`src/rtl/conv_pkg.sv`:
```
// conv_pkg: shared definitions for the convolution control path.
//   - state_t  : sequencer states
//   - CTL_*    : bit positions inside the datapath control bundle
//   - CTL_W    : control bundle width
//   - IMG_*    : interior pixel bounds of the frame
//   - TMR_W    : width of the memory-latency wait counter
package conv_pkg;

    localparam int CTL_W = 23;

    localparam int CTL_EN_KEY         = 0;
    localparam int CTL_S_KEY          = 1;
    localparam int CTL_EN_INC_KER     = 2;
    localparam int CTL_S_INC_KER      = 3;
    localparam int CTL_EN_KER_ADDR    = 4;
    localparam int CTL_S_KER_ADDR     = 5;
    localparam int CTL_EN_READ_PIX    = 6;
    localparam int CTL_S_READ_PIX     = 7;
    localparam int CTL_EN_RST_INC_PIX = 8;
    localparam int CTL_EN_INC_PIX     = 9;
    localparam int CTL_S_INC_PIX      = 10;
    localparam int CTL_EN_RST_NINE    = 11;
    localparam int CTL_EN_INC_NINE    = 12;
    localparam int CTL_S_INC_NINE     = 13;
    localparam int CTL_EN_LOAD_NINE   = 14;
    localparam int CTL_S_LOAD_NINE    = 15;
    localparam int CTL_EN_RST_SUMNINE = 16;
    localparam int CTL_EN_INC_SUM     = 17;
    localparam int CTL_S_INC_SUM      = 18;
    localparam int CTL_EN_APPLY_KER   = 19;
    localparam int CTL_S_APPLY_KER    = 20;
    localparam int CTL_EN_FINAL_KER   = 21;
    localparam int CTL_S_FINAL_KER    = 22;

    // Interior pixels run 1..119 in both dimensions (121x121 frame).
    localparam int IMG_MIN = 1;
    localparam int IMG_MAX = 119;

    localparam int TMR_W = 3;

    typedef enum logic [3:0] {
        ST_IDLE,
        ST_KEY,
        ST_KER_INIT,
        ST_KER_WAIT,
        ST_KER_CAP,
        ST_PIX_INIT,
        ST_NB_INIT,
        ST_NB_WAIT,
        ST_NB_CAP,
        ST_SUM_INIT,
        ST_SUM,
        ST_WRITE,
        ST_NEXT,
        ST_DONE
    } state_t;

endpackage

```
`src/rtl/conv_sequencer_lat_timer.sv`:
```
// lat_timer: loadable down-counter that paces the memory wait states.
//   clk, rst_n : clock, async active-low reset (counter -> 0)
//   load       : load 'value' this cycle (takes priority over counting)
//   value      : reload value
//   zero       : counter is 0 (the wait is over)
// When not loading the counter decrements until it reaches 0 and then holds.
module lat_timer #(
    parameter int W = 3
) (
    input  logic         clk,
    input  logic         rst_n,
    input  logic         load,
    input  logic [W-1:0] value,
    output logic         zero
);

    logic [W-1:0] r_cnt;

    always_ff @(posedge clk or negedge rst_n) begin
        if (!rst_n) begin
            r_cnt <= '0;
        end else if (load) begin
            r_cnt <= value;
        end else if (r_cnt != '0) begin
            r_cnt <= r_cnt - 1'b1;
        end
    end

    assign zero = (r_cnt == '0);

endmodule

```
`src/rtl/conv_sequencer.sv`:
```
// conv_sequencer: control FSM for the image-convolution datapath.
// Sequence per frame: key read, 9-tap kernel load, then for every interior
// pixel a 3x3 neighbourhood load, 9-step MAC and a write-back.
//   clk, rst_n        : clock, async active-low reset
//   start             : frame request, honoured only in IDLE
//   abort             : cancel the frame from any non-IDLE state
//   ker_final_addr    : last kernel tap addressed (sampled in KER_CAP)
//   pix_final_addr    : last interior pixel addressed (sampled in NEXT)
//   nine_flag         : last neighbourhood tap addressed (sampled in NB_CAP)
//   sum_flag          : last MAC step (sampled in SUM)
//   ctl               : datapath control bundle, decoded from state + flags
//   busy              : not IDLE
//   done              : one-cycle pulse after the last write-back
module conv_sequencer
    import conv_pkg::*;
#(
    parameter int MEM_LAT = 1
) (
    input  logic             clk,
    input  logic             rst_n,
    input  logic             start,
    input  logic             abort,
    input  logic             ker_final_addr,
    input  logic             pix_final_addr,
    input  logic             nine_flag,
    input  logic             sum_flag,
    output logic [CTL_W-1:0] ctl,
    output logic             busy,
    output logic             done
);

    // WAIT states last MEM_LAT cycles: the timer is loaded with MEM_LAT-1 on
    // the way in and the WAIT state exits on the cycle it reads zero.
    localparam logic [TMR_W-1:0] LAT_LD = TMR_W'(MEM_LAT - 1);

    state_t           r_state;
    state_t           w_nxt;
    logic [CTL_W-1:0] w_ctl;
    logic             w_load;
    logic             w_zero;
    logic             w_done;

    lat_timer #(
        .W (TMR_W)
    ) u_lat_timer (
        .clk   (clk),
        .rst_n (rst_n),
        .load  (w_load),
        .value (LAT_LD),
        .zero  (w_zero)
    );

    always_ff @(posedge clk or negedge rst_n) begin
        if (!rst_n) begin
            r_state <= ST_IDLE;
        end else begin
            r_state <= w_nxt;
        end
    end

    always_comb begin
        w_nxt  = r_state;
        w_ctl  = '0;
        w_load = 1'b0;
        w_done = 1'b0;

        case (r_state)
            ST_IDLE: begin
                if (start && !abort) w_nxt = ST_KEY;
            end
            ST_KEY: begin
                w_ctl[CTL_EN_KEY] = 1'b1;
                w_ctl[CTL_S_KEY]  = 1'b1;
                w_nxt             = ST_KER_INIT;
            end
            ST_KER_INIT: begin
                // inc_ker with select low clears the kernel address
                w_ctl[CTL_EN_INC_KER] = 1'b1;
                w_load                = 1'b1;
                w_nxt                 = ST_KER_WAIT;
            end
            ST_KER_WAIT: begin
                if (w_zero) w_nxt = ST_KER_CAP;
            end
            ST_KER_CAP: begin
                w_ctl[CTL_EN_KER_ADDR] = 1'b1;
                w_ctl[CTL_S_KER_ADDR]  = 1'b1;
                if (!ker_final_addr) begin
                    w_ctl[CTL_EN_INC_KER] = 1'b1;
                    w_ctl[CTL_S_INC_KER]  = 1'b1;
                    w_load                = 1'b1;
                    w_nxt                 = ST_KER_WAIT;
                end else begin
                    w_nxt = ST_PIX_INIT;
                end
            end
            ST_PIX_INIT: begin
                // read_pix with select low parks the pixel address at (1,1)
                w_ctl[CTL_EN_READ_PIX] = 1'b1;
                w_nxt                  = ST_NB_INIT;
            end
            ST_NB_INIT: begin
                w_ctl[CTL_EN_RST_INC_PIX] = 1'b1;
                w_ctl[CTL_EN_RST_NINE]    = 1'b1;
                w_load                    = 1'b1;
                w_nxt                     = ST_NB_WAIT;
            end
            ST_NB_WAIT: begin
                if (w_zero) w_nxt = ST_NB_CAP;
            end
            ST_NB_CAP: begin
                w_ctl[CTL_EN_LOAD_NINE] = 1'b1;
                w_ctl[CTL_S_LOAD_NINE]  = 1'b1;
                if (!nine_flag) begin
                    w_ctl[CTL_EN_INC_NINE] = 1'b1;
                    w_ctl[CTL_S_INC_NINE]  = 1'b1;
                    w_ctl[CTL_EN_INC_PIX]  = 1'b1;
                    w_ctl[CTL_S_INC_PIX]   = 1'b1;
                    w_load                 = 1'b1;
                    w_nxt                  = ST_NB_WAIT;
                end else begin
                    w_nxt = ST_SUM_INIT;
                end
            end
            ST_SUM_INIT: begin
                w_ctl[CTL_EN_APPLY_KER]   = 1'b1;
                w_ctl[CTL_EN_RST_SUMNINE] = 1'b1;
                w_nxt                     = ST_SUM;
            end
            ST_SUM: begin
                w_ctl[CTL_EN_APPLY_KER] = 1'b1;
                w_ctl[CTL_S_APPLY_KER]  = 1'b1;
                if (!sum_flag) begin
                    w_ctl[CTL_EN_INC_SUM] = 1'b1;
                    w_ctl[CTL_S_INC_SUM]  = 1'b1;
                end else begin
                    w_nxt = ST_WRITE;
                end
            end
            ST_WRITE: begin
                w_ctl[CTL_EN_FINAL_KER] = 1'b1;
                w_ctl[CTL_S_FINAL_KER]  = 1'b1;
                w_nxt                   = ST_NEXT;
            end
            ST_NEXT: begin
                w_ctl[CTL_EN_FINAL_KER] = 1'b1;
                if (pix_final_addr) begin
                    w_nxt = ST_DONE;
                end else begin
                    w_ctl[CTL_EN_READ_PIX] = 1'b1;
                    w_ctl[CTL_S_READ_PIX]  = 1'b1;
                    w_nxt                  = ST_NB_INIT;
                end
            end
            ST_DONE: begin
                w_done = 1'b1;
                w_nxt  = ST_IDLE;
            end
            default: begin
                w_nxt = ST_IDLE;
            end
        endcase

        // Abort wins over everything: drop to IDLE and force datapath we low.
        if (abort && (r_state != ST_IDLE)) begin
            w_ctl                   = '0;
            w_ctl[CTL_EN_FINAL_KER] = 1'b1;
            w_load                  = 1'b0;
            w_done                  = 1'b0;
            w_nxt                   = ST_IDLE;
        end
    end

    assign ctl  = w_ctl;
    assign done = w_done;
    assign busy = (r_state != ST_IDLE);

endmodule
```
`config.mk`:
```
export PLATFORM = asap7
export DESIGN_NAME = conv_sequencer
export DESIGN_NICKNAME = d
export VERILOG_FILES = /design/src/rtl/conv_pkg.sv /design/src/rtl/conv_sequencer_lat_timer.sv /design/src/rtl/conv_sequencer.sv
export SDC_FILE = /design/constraint.sdc
export NUM_CORES = 1
export LEC_CHECK = 0
export ABC_AREA = 1
export BUFFER_PORTS_ARGS = -buffer_cell BUFx3_ASAP7_75t_R
export CORE_MARGIN = 1
export CORE_UTILIZATION = 35
export CORNER = TC
export DETAILED_ROUTE_END_ITERATION = 12
export GPL_TIMING_DRIVEN = 0
export SLEW_MARGIN = 5
export SYNTH_ARGS = -nofsm -noshare
export SYNTH_HDL_FRONTEND = slang
export SYNTH_SLANG_ARGS = --single-unit
```
`constraint.sdc`:
```
# times in ps, capacitances in fF
create_clock -name clk -period 300 [get_ports clk]
set_input_delay 60 -clock clk [delete_from_list [all_inputs] [get_ports clk]]
set_output_delay 60 -clock clk [all_outputs]
set_load 1 [all_outputs]
```
* Yosys cells after proc, flatten, opt, wreduce, memory -nomap -nowiden
Cells that the tools add are included.
Operators by class: $add $sub $neg 1, equality and inequality tests 17, muxes and demuxes 36, reduce and logical (&&, ||, !) cells 12
Operator list (number):
- one-hot mux 4 bit (13 select lines) | 1
- 2-to-1 mux 4 bit | 8
- equality test 4 bit, second input constant | 6
- 2-to-1 mux 23 bit | 1
- equality test 4 x 3 -> 1 bit, second input constant | 4
- 2-to-1 mux 2 bit | 7
- 2-to-1 mux 1 bit | 12
- 2-to-1 mux 3 bit | 4
- equality test 4 x 2 -> 1 bit, second input constant | 2
- inequality test 3 x 2 -> 1 bit, second input constant | 2
- inequality test 3 bit, second input constant | 2
- OR reduction 2 bit | 3
- equality test 4 x 1 -> 1 bit, second input constant | 1
- logical NOT 4 bit | 1
- one-hot mux 1 bit (2 select lines) | 2
- AND reduction 4 bit | 1
- nonzero test 4 bit | 1
- logical NOT 3 bit | 1
- one-hot mux 1 bit (3 select lines) | 1
- nonzero test 3 bit | 1
- subtractor 3 x 1 -> 3 bit, second input constant | 1
- logical AND 1 bit | 2
- nonzero test 2 bit | 1
- logical NOT 1 bit | 1
Storage, ports and cells: register bits after elaboration 7, bits of input ports 8, output and inout port bits 25, logic and storage cells 68

* Depth between registers and ports, before layout
Gate-level depths: netlist (run 1).
depth in word-level cells 5, mapped depth 8

* Hierarchy
Synthesis (run 1) repeated with hierarchy kept, for this count alone.
Unflattened totals: cells, all modules 120, area, all modules 13.297 sq um
Modules (own cells, without submodules):
- conv_sequencer | instances 1, cells an instance 100, area each 10.541 sq um, sequential area each 1.516 sq um
- lat_timer | instances 1, cells an instance 20, area each 2.756 sq um, sequential area each 1.137 sq um

* Least setup slack after synthesis (run 1)
OpenSTA, ideal clock, no wires.
kind register to output, start point register r_state[1], end point output ctl[11], arrival time 231.6 ps, required time 240.0 ps, slack 8.4 ps, stages on the path, launching flop included 6, buffers on the path 2, path through DFFASRHQNx1 > NAND2x2 > OAI21x1 > BUFx3 > AND3x1 > BUFx2
On the way: cells in the longest elaborated chain, start to end 3, elaborated cells between the ends (all ways) 5, classes of those cells eq/ne (1); mux (2); reduce/logical (2)
RTL lines:
- from (decl) | RTL line conv_sequencer.sv:36 | state_t r_state;
- from (signal assigned) | RTL line conv_sequencer.sv:57 | r_state <= w_nxt;
- equality test 4 x 3 -> 1 bit or nonzero test 4 bit (tied branches) | RTL line conv_sequencer.sv:67, conv_sequencer.sv:165
- 2-to-1 mux 1 bit or logical AND 1 bit (tied branches) | RTL line conv_sequencer.sv:67, conv_sequencer.sv:165
- 2-to-1 mux 23 bit * | RTL line conv_sequencer.sv:165 | if (abort && (r_state != ST_IDLE)) begin
- to (decl) | RTL line conv_sequencer.sv:27 | output logic [CTL_W-1:0] ctl,
Mark *: on every way between the ends. The rest lies on a longest branch, timed or not.

* Worst setup path after layout (run 1)
start point register r_state[1], end point output ctl[6]
On the way: cells in the longest elaborated chain, start to end 3, elaborated cells between the ends (all ways) 6, classes of those cells eq/ne (2); mux (2); reduce/logical (2)
RTL lines:
- equality test 4 bit, or another cell as far along | RTL line conv_sequencer.sv:67 | case (r_state)
- one-hot mux 1 bit (2 select lines) or logical AND 1 bit (tied branches) | RTL line conv_sequencer.sv:67, conv_sequencer.sv:165
- 2-to-1 mux 23 bit * | RTL line conv_sequencer.sv:165
Marked as above.

==> results of run 1 <==
cell usage after synthesis:
library cell	n
NOR3x1	2
AO21x1	2
INVx3	1
BUFx2	8
AOI211x1	2
NAND3x1	3
TIEHIx1	1
OAI21x1	12
AO221x1	1
AOI21x1	4
NOR2x2	2
AOI22x1	1
DFFASRHQNx1	7
INVx2	4
OA21x2	2
BUFx3	1
NOR2x1	16
AND2x2	5
AND3x1	6
INVx1	11
OR2x2	2
AND2x4	1
NAND2x1	7
AND4x1	1
NAND3x2	1
BUFx6f	3
NAND2x2	3
layer usage:
metal  global-route usage [%]  part of all wire [%]  vias to the layer above
M1                          -                     -                      465
M6                          0                     0                        0
M2                       12.2                    37                      600
M3                       11.0                    49                       47
M7                          0                     0                        -
M4                       2.33                   8.5                       17
M5                       2.12                   5.3                        0
logic make-up (layout without fill, tap and decap cells):
kind of cell | count (synthesis) | in the layout
other | 1 | 7
DFF | 7 | 7
AOI/OAI and AO/OA | 24 | 24
and+or+nand+nor | 49 | 49
buffers and inverters | 28 | 89
how the worst max path moves through the flow:
stage | startpoint | end | slack (ps) | depth (start not counted)
final | r_state[1] | ctl[6] | -6 | 8
after global routing | r_state[1] | ctl[6] | -17 | 8
after CTS | r_state[1] | ctl[6] | -9 | 8
after detailed placement | r_state[1] | ctl[11] | -23 | 6
after global placement | r_state[1] | ctl[11] | -22 | 6
after floorplan | r_state[1] | ctl[11] | 8 | 5
sequential cells by signal, indices dropped and copies added (netlist names):
signal	count
r_state	4
u_lat_timer.r_cnt	3
worst max-delay path: stages, from the launching register on:
cell,delay [ps]
DFFASRHQNx1,65
BUFx3,27
NAND2x2,12
OAI21x1,16
BUFx6f,25
INVx5,10
NOR2x2,11
AO21x1,23
BUFx3,18
metrics by stage:
step,area (µm²),util [%],setup WS [ps],hold slack (ps)
5_1_grt,20.6,57.9,-16.9,12.8
4_1_cts,19.8,55.6,-8.76,13.9
6_report,20.6,57.9,-6.05,14.1
3_5_place_dp,17.0,47.9,-22.6,54.9
3_3_place_gp,17.0,47.9,-21.7,55.0
2_1_floorplan,13.0,-,8.37,38.8
power by group:
group / leakage, nW / switching [mW] / internal [mW]
registers: 1.04 / 0.00272 / 0.0254
clock network: 0.273 / 0.00914 / 0.0134
logic: 22.1 / 0.109 / 0.0965
total: 23.4 / 0.121 / 0.135
area by class of cell:
class,count,area [µm²]
Multi-Input combinational cell,73,8.53
Fill cell,217,15.0
Clock buffer,4,0.292
Sequential cell,7,2.65
Buffer,11,1.15
Timing Repair Buffer,58,5.57
Tap cell,44,1.28
Inverter,16,0.831
Tie cell,7,0.306
cell usage in the layout, fill, tap and decap left out, types with 2 or more instances in the layout:
master,Yosys,layout
INVx2,4,3
AOI21x1,4,4
TIEHIx1,1,7
AO21x1,2,2
NAND2x2,3,5
AND3x1,6,6
INVx1,11,11
NAND2x1,7,5
OA21x2,2,2
AOI211x1,2,2
NOR3x1,2,2
DFFASRHQNx1,7,7
BUFx2,8,7
NOR2x2,2,5
AND2x2,5,5
OAI21x1,12,12
NAND3x2,1,2
NAND3x1,3,2
OR2x2,2,2
BUFx3,1,53
NOR2x1,16,13
BUFx6f,3,12
what timing repair did:
| item | 4_1_cts | 5_1_grt |
|---|---|---|
| gates cloned | 0 | 0 |
| gates resized for setup | 19 | 2 |
| pin swaps | 9 | 5 |
| setup buffers | 20 | 6 |
| endpoints found under the setup margin | 19 | 17 |
| hold buffers | 0 | 0 |
==> run summary, run 1 <==
The finished layout holds 220 standard cells, fillers aside. The total power consumption of the routed design came out at ~0.26 mW. The diode insertion count for antenna repair came out at 0.

The flow ran to the end, but the final reports show violations. The total number of yosys warnings is 1. The class of the tightest hold or removal check is in -> async. The number of DRC markers after the initial detailed-route iteration is 13. The post-synth design cell area is ~13 µm². The global placement routability congestion came out at between 0.4 and 0.5. The total I/O pin count is 33. The share of the synthesized netlist area taken by xor and xnor gates came out at 0%.

By area, the combinational part of the netlist is dominated by simple AND/OR/NAND/NOR gates. At the worst endpoint, the arrival time is between 200 and 250 ps. The worst register-to-register path begins at r_state[2]. Setup violations remaining at the end of the flow were counted as 7. The total global routing overflow is 0. The detailed router put a total of 104 µm of wire on M2. The minimum setup slack among reg-to-reg paths is 53 ps.

The clock latency of the later-clocked register in the worst-skew pair is about 36 ps. In this run the deepest clock path goes through 2 buffers. The slack of the critical path came out at -6.05 ps.

The end of the worst register-to-register path is u_lat_timer.r_cnt[0]. The post-route DRC violation count came out at 0. The checks that failed: negative setup slack.

The final critical path time including I/O delays and setup is a little over 300 ps. The synthesis-to-layout area growth is 62.3%. The cell count after placement came out at 191.

The flip-flop and latch count after synthesis came out at 7. By area the synthesized netlist is led by DFFASRHQNx1, NOR2x1, OAI21x1. The worst setup path is captured at a primary output.

The die outline height came out at about 8 µm. The number of failing hold endpoints at the final stage came out at 0. The number of H-tree levels is 1. In this run the tightest slew margin relative to its limit is between 80% and 90%.

The post-CTS clock slew at the launch and capture registers of the worst setup and hold paths is between 10 and 15 ps. The initial utilization of the core area, before any placement, comes to between 30% and 40%. The area of the die came out at about 64 µm². The number of vias in the routed layout is 1129. The max-capacitance violation count is 0.

The cell depth of the worst flop-to-flop path is 9. The number of slew-limit violations in the final report is 0. The maximum number of pins on one net before global-route repair is 11. The clock sink count is 7.

The detailed-routed wire length on M3 is between 100 and 150 µm. Of all cell types, the one taking the most synthesized area is DFFASRHQNx1. The residual antenna-violating net count after detailed routing came out at 0. Of the post-synthesis cell area, the dominant cell type holds between 20% and 30%. The amount of wire on M4 after detailed routing is about 24 µm. The root buffer cell chosen for the clock tree is BUFx2. After Yosys synthesis, and, or, nand and nor cells account for 41.1% of the synthesized area. In this run the static leakage power is approximately 23 nW.

The total negative slack came out at -23.1 ps. The overall die width is 8.02 µm. The fraction of the mapped netlist area in compound gates is 22.7%. The first-pass detailed-route iteration total came out at 3. Dividing the detail-routed via count by the number of cells gives around 5.1. The number of rows in the core area is 22. IR analysis of the VDD net gives a maximum drop of between 3 and 4 mV. The highest fanout seen on the critical path is 3. The via count of the first global-routing pass came out at ~1100.

The average wire per cell in the routed design came out at around 1.3 µm. The final period utilization is 102%. The largest clock skew in the final design is around 1.8 ps. The number of buffers created by CTS is 3. Counting distinct cell types in the post-synthesis netlist gives 27. Detailed placement finished with a half-perimeter wire length of around 220 µm.

In this run the standard cell core region covers approximately 36 µm². The routed wire length is 281 µm. The count of buffers added on input and output ports is 32. The fraction of final layout cells sized beyond drive strength 1 came out at 56.8%. The synthesized netlist devotes 0% of its cell area to adder and majority cells.

The aggregate global-route resource usage came out at about 5.7%. For the pin with the worst max-slew slack, the measured transition is between 50 and 60 ps. The number of cells produced by synthesis came out at around 110. The fmax came out at 3270 MHz. The sequential cell area fraction in the yosys report is 20.9%. Power spread over the standard cell area amounts to between 10000 and 15000 nW/µm². Setup repair after global routing could not meet its margin everywhere.

The critical path is of the reg -> out type. The post-layout net count is between 150 and 200. TritonCTS built the clock tree. The first global-routing pass estimated 477 µm of wire. The mean cell area of the mapped netlist is ~0.12 µm². The endpoint required time on the critical path is 240 ps. The worst setup path is launched from a flop.
Power figures use the tool's default switching activity.
==> run 2, diff against run 1 <==
- clock period: 300 -> 340 ps (I/O delays scaled with it)
==> run summary, run 2 (synthesis gave the netlist of run 1 again) <==
The total negative slack is 0 ps (+23.1 ps). The effective utilization at floorplan came out at 35.7% (unchanged). The post-cts hold buffer count is 0 (unchanged). The tree is rooted in a BUFx2. The endpoint required time on the critical path came out at 272 ps (+32 ps). The count of buffers from port buffering came out at 32 (unchanged). The number of flip-flops under the largest register name is 4 (unchanged). The residual antenna-violating net count after detailed routing is 0 (unchanged). The post-route DRC violation count is 0 (unchanged).

The amount of wire on M4 after detailed routing came to 22 µm (-8.3%). The routed wire length is 258 µm (-8.2%). The global placement routability congestion is 0.475 (unchanged). The post-CTS clock slew at the launch and capture registers of the worst setup and hold paths came out at 14 ps (about the same).

The detailed-routed wire length on M3 is 117 µm (-15%). The launch point of the worst reg-to-reg path is r_state[2]. The minimum setup slack among reg-to-reg paths was 102 ps (+48 ps).

The maximum root-to-sink buffer count came to 2 (unchanged). The first-pass detailed-route iteration total is 2 (-1). The number of H-tree levels was 1 (unchanged). The total I/O pin count came out at 33 (unchanged). The number of DRC markers after the initial detailed-route iteration came out at 13 (unchanged).

The cell count after placement is 191 (unchanged). The core box area is 35.6 µm² (unchanged). The number of failing hold endpoints at the final stage is 0 (unchanged). The number of rows in the core area is 22 (unchanged). The total half-perimeter wirelength after legalization and detailed placement is 220 µm (unchanged). The post-layout net count came to 166 (-10%).

The count of final setup violators was 0 (-7). The largest vdd supply drop is 2.70 mV (-19%). The clock sink count is 7 (unchanged). The post-route M2 wirelength is 103 µm (-0.96%). Setup repair after global routing left no endpoint under its margin. The highest fanout seen on the critical path came out at 10 (+7). The most frequent standard cell in the layout excluding fill and tap cells is BUFx3.

The worst endpoint data arrival time came out at 260 ps (+14 ps). r_state holds more flip-flops than any other register. The first-pass GRT wire length came out at 449 µm (-5.9%).

The fmax is a little over 3000 MHz. The sequential cell area came to 2.65 µm² (unchanged). Leaving out fill and tap cells, the most frequent cells in the layout are BUFx3, NOR2x1, OAI21x1, BUFx2, INVx1.

The average wire per cell in the routed design came out at 1.28 µm (+0.49%). The synthesis-to-layout area growth came out at 41.7%. The area of the die is 64.4 µm² (unchanged). The via count of the first global-routing pass came out at 1044 (-7.8%).

The fraction of final layout cells sized beyond drive strength 1 came out at 48.4% (-8.4 points). The cell depth of the worst flop-to-flop path came out at 8 (-1). The final critical path time including I/O delays and setup came out at 328 ps.

The number of vias in the routed layout came out at 1040 (-7.9%). The leakage component of the power is 18.1 nW (-23%). The non-filler instance count after layout came out at 201 (-8.6%). TritonCTS built the clock tree. The critical path in this run is classified as reg -> out. The number of slew-limit violations in the final report was 0 (unchanged). The diode insertion count for antenna repair is 0 (unchanged).

The filler cell count in the final layout is 221 (+1.8%). The worst setup path is captured at a primary output. The total global routing overflow came to 0 (unchanged).

The aggregate global-route resource usage is 5.32% (-0.36 points). In this run the worst hold path is classified as in -> async. The final period utilization came out at around 96%.

The largest registers in the layout are r_state (4), u_lat_timer.r_cnt (3). The max-capacitance violation count is 0 (unchanged). The per-cell via count in the routed design came to 5.17 (+0.82%). The number of buffers created by CTS is 3 (unchanged). The worst slew slack as a fraction of its limit is 82.6% (+0.32 points). The overall die width came out at 8.02 µm (unchanged).

The combined area of the multi-input logic cells is 8.16 µm² (-4.3%). The slew at the pin closest to its max-slew limit is 55.7 ps (-1.02 ps). The largest clock skew in the final design came out at 1.81 ps (+0.00506 ps).

In this run the critical register-to-register path is captured at r_state[1]. The worst setup path is launched from a flop. The maximum number of pins on one net before global-route repair came out at 11 (unchanged). The run finished with clean final reports. The die outline height came out at 8.02 µm (unchanged). The total power density per cell area is 10600 nW/µm² (-15%). The clock latency of the later-clocked register in the worst-skew pair is 36 ps (about the same).
==> run 2: cell types whose count changed in the layout (fill, tap and decap cells not counted), sizes merged <==
cell	delta
BUF	-19
==> run 2: area by class of cell <==
cell class / count / area share, %
tie: 7 / 1.70
tap: 44 / 7.13
timing repair buffer: 38 / 18.8
buffer: 12 / 6.16
sequential: 7 / 14.7
multi-input combinational: 73 / 45.4
inverter: 16 / 4.46
clock buffer: 4 / 1.62
==> run 2: how the worst max path moves through the flow <==
stage,from,to,slack [ps],cells past startpoint
after floorplan,r_state[1],ctl[11],40,5
after global placement,r_state[1],ctl[11],10,6
after detailed placement,r_state[1],ctl[11],9,6
after CTS,r_state[2],ctl[13],4,7
after global routing,r_state[2],ctl[11],2,7
final,r_state[1],ctl[11],12,7
==> run 2: power breakdown <==
group          switching, mW  leakage (nW)  internal (mW)
clock                0.00805         0.273         0.0118
sequential           0.00246          1.04         0.0224
combinational         0.0843          16.8         0.0611
==> run 2: routing by layer <==
metal / part of all wire [%] / vias to the layer above / global-route usage (%)
M1: - / 428 / -
M3: 45 / 53 / 9.53
M7: 0 / - / 0
M6: 0 / 0 / 0
M5: 5.8 / 0 / 2.18
M4: 8.5 / 17 / 2.33
M2: 40 / 542 / 12.1
==> run 2: metrics by stage <==
step	total power [mW]	area, µm²	utilization [%]	hold slack (ps)	setup slack, ps
finish	0.190	18.0	50.5	22.1	12.3
global route	0.199	18.0	50.5	20.8	1.91
CTS	0.191	17.8	50.1	21.9	4.11
detailed placement	0.159	17.0	47.9	62.9	9.38
global placement	0.159	17.0	47.9	63.0	10.3
floorplan	0.133	13.0	-	46.8	40.4
==> run 2: critical path, cell delays in order (launching register included) <==
cell         delay (ps)
DFFASRHQNx1          64
BUFx3                25
NAND2x2              12
OAI21x1              19
BUFx3                33
AND3x1               32
BUFx2                20
BUFx3                16
==> run 2: repair_timing <==
| action | CTS | global route |
|---|---|---|
| setup buffers | 5 | 1 |
| pin swaps | 1 | 1 |
| endpoints found under the hold margin | 0 | 0 |
| setup endpoints to repair | 12 | 4 |
| resized for setup | 0 | 2 |
==> run 3, diff against run 2 <==
- CELL_PAD_IN_SITES_DETAIL_PLACEMENT: not set -> 0
- CELL_PAD_IN_SITES_GLOBAL_PLACEMENT: not set -> 1
- PLACE_DENSITY_LB_ADDON: not set -> 0.1
==> run summary, run 3 (synthesis gave the netlist of run 1 again) <==
The flow ran to the end, and the final reports show no timing, DRC or antenna violations. The cell sitting at the root of the clock tree is a BUFx2. The class of the tightest hold or removal check is in -> async. The post-route standard cell area excluding fillers is 18.2 µm² (+1.1%). The total I/O pin count is 33 (unchanged).

The post-layout net count was 169 (+1.8%). The number of slew-limit violations in the final report came out at 0 (unchanged). The post-route DRC violation count came to 0 (unchanged). The signal on the critical path passes through BUFx6f > NAND2x2 > OAI21x1 > BUFx6f > NAND3x2 > INVx3 > BUFx2 > BUFx3.

The first-pass GRT wire length came out at 471 µm (+4.9%). The maximum cell stage delay along the critical path came to 60 ps (-4 ps). The worst setup path is captured at a primary output.

The core box area is 35.6 µm² (unchanged). The largest vdd supply drop is 2.97 mV (+9.9%). r_state holds more flip-flops than any other register.

The count of buffers from port buffering came out at 32 (unchanged). The global placement routability congestion came out at 0.457 (-3.8%). The worst slew slack as a fraction of its limit is 82.9% (+0.34 points). The cell depth of the worst flop-to-flop path was 9 (+1). The total power consumption of the routed design came to 0.192 mW (+0.71%). The amount of wire on M4 after detailed routing is 14 µm (-36%).

The worst endpoint data arrival time came out at 261 ps (about the same). The die outline height was 8.02 µm (unchanged). The fmax came out at 3040 MHz (-0.35%). The effective utilization at floorplan came out at 35.7% (unchanged).

The final period utilization is 96.7% (+0.34 points). The post-place instance area came out at 17.0 µm² (unchanged). In the layout the commonest cells are BUFx3, NOR2x1, OAI21x1, BUFx2, INVx1. The clock sink count came to 7 (unchanged). The overall die width is 8.02 µm (unchanged). The number of vias in the routed layout is 1059 (+1.8%). The post-route M2 wirelength is 99 µm (-3.9%). Setup repair after global routing left no endpoint under its margin.

The slack of the critical path is 11.2 ps (-1.15 ps). The endpoint required time on the critical path came out at 272 ps (about the same). The end-of-flow core utilization came to 51.1% (+0.57 points). The routed wire length is 273 µm (+5.8%). In this run the critical register-to-register path is launched from r_state[1]. The slew at the pin closest to its max-slew limit came out at 54.6 ps (-1.09 ps).

The non-filler instance count after layout was 204 (+1.5%). The diode insertion count for antenna repair came out at 0 (unchanged). The library cell used most frequently in the layout, excluding fill and tap cells, is BUFx3. The number of DRC markers after the initial detailed-route iteration came out at 19 (+6).

The synthesis-to-layout area growth is 43.3%. The clock latency of the later-clocked register in the worst-skew pair came out at 37 ps (about the same). The aggregate global-route resource usage came out at 5.74% (+0.42 points). The number of failing hold endpoints at the final stage is 0 (unchanged). The number of rows in the core area came out at 22 (unchanged). The critical path in this run is classified as reg -> out. The total negative slack came to 0 ps (unchanged). The maximum number of pins on one net before global-route repair came to 11 (unchanged). The average wire per cell in the routed design is 1.34 µm (+4.3%). The total global routing overflow came out at 0 (unchanged).

The first-pass detailed-route iteration total is 2 (unchanged). The per-cell via count in the routed design came out at 5.19 (+0.33%). The area of the die came to 64.4 µm² (unchanged). The detailed-routed wire length on M3 is 139 µm (+19%). The number of H-tree levels came out at 1 (unchanged).

The total half-perimeter wirelength after legalization and detailed placement came to 234 µm (+6.3%). The count of final setup violators was 0 (unchanged). The post-CTS clock slew at the launch and capture registers of the worst setup and hold paths is 15 ps (about the same). The leakage component of the power is 18.7 nW (+3.2%). The minimum setup slack among reg-to-reg paths is 90 ps (-12 ps).

The sort of element at the start of the critical path is a flop. The max-capacitance violation count is 0 (unchanged). The largest clock skew in the final design was 1.82 ps (+0.00360 ps).

The highest fanout seen on the critical path is 7 (-3). The number of buffers created by CTS came out at 3 (unchanged). The maximum root-to-sink buffer count is 2 (unchanged). The cell count after placement was 191 (unchanged). The critical path's slowest cell is DFFASRHQNx1. The via count of the first global-routing pass is 1043 (-0.096%).

The end of the worst register-to-register path is r_state[1]. The clock tree from TritonCTS is built. The post-cts hold buffer count is 0 (unchanged). By instance count, the cell type seen most on the critical path is BUFx6f. The fraction of final layout cells sized beyond drive strength 1 was 48.8% (+0.34 points). The final critical path time including I/O delays and setup is 329 ps (+1.15 ps). The filler cell count in the final layout is 222 (+0.45%). The total power density per cell area came out at 10500 nW/µm² (-0.42%).

The residual antenna-violating net count after detailed routing came out at 0 (unchanged). The minimum setup slack after placement is 6.75 ps (-2.63 ps). The number of flip-flops under the largest register name came out at 4 (unchanged). The largest registers in the layout are r_state (4), u_lat_timer.r_cnt (3). The worst hold slack is 21.2 ps (-0.893 ps).
## run 3: changes by cell type in the layout (fill, tap and decap cells not counted)
cell / previous run / this run
NOR2x1: 15 / 16
BUFx3: 38 / 41
NOR2x2: 3 / 2
## run 3: timing repair
action,4_1_cts,5_1_grt
setup buffers,5,4
gates resized for setup,0,1
setup endpoints to repair,12,5
pin swaps,2,3
## run 3: metal layers
metal  part of all wire [%]  GRT usage (%)
M6                        0              0
M5                      7.3           3.77
M4                      5.1           1.32
M7                        0              0
M2                       36           11.5
M3                       51           11.5
## run 3: area by class of cell
class / count / area [µm²] / share of cell area [%]
multi-input combinational: 73 / 8.11 / 44.6
timing repair buffer: 41 / 3.65 / 20.0
sequential: 7 / 2.65 / 14.6
tap: 44 / 1.28 / 7.05
buffer: 12 / 1.11 / 6.09
inverter: 16 / 0.802 / 4.41
tie: 7 / 0.306 / 1.68
clock buffer: 4 / 0.292 / 1.60
## run 3: how the worst max path moves through the flow
stage                     from      end  depth (start not counted)
floorplan           r_state[1]  ctl[11]                          5
global placement    r_state[1]  ctl[11]                          6
detailed placement  r_state[1]  ctl[11]                          6
CTS                 r_state[2]  ctl[12]                          7
global route        r_state[3]  ctl[18]                          8
finish              r_state[0]  ctl[18]                          8
## run 3: power by group
part,total (mW),switching (mW),internal [mW]
Combinational,0.146,0.0849,0.0615
Sequential,0.0245,0.00214,0.0224
Clock,0.0206,0.00881,0.0118
Total,0.192,0.0958,0.0957
## run 3: worst max-delay path, delay by kind of cell, from the launching register on
family	cells	cell delay, ps
and+or+nand+nor	2	41
buffers and inverters	5	102
DFF	1	60
AOI/OAI and AO/OA	1	16
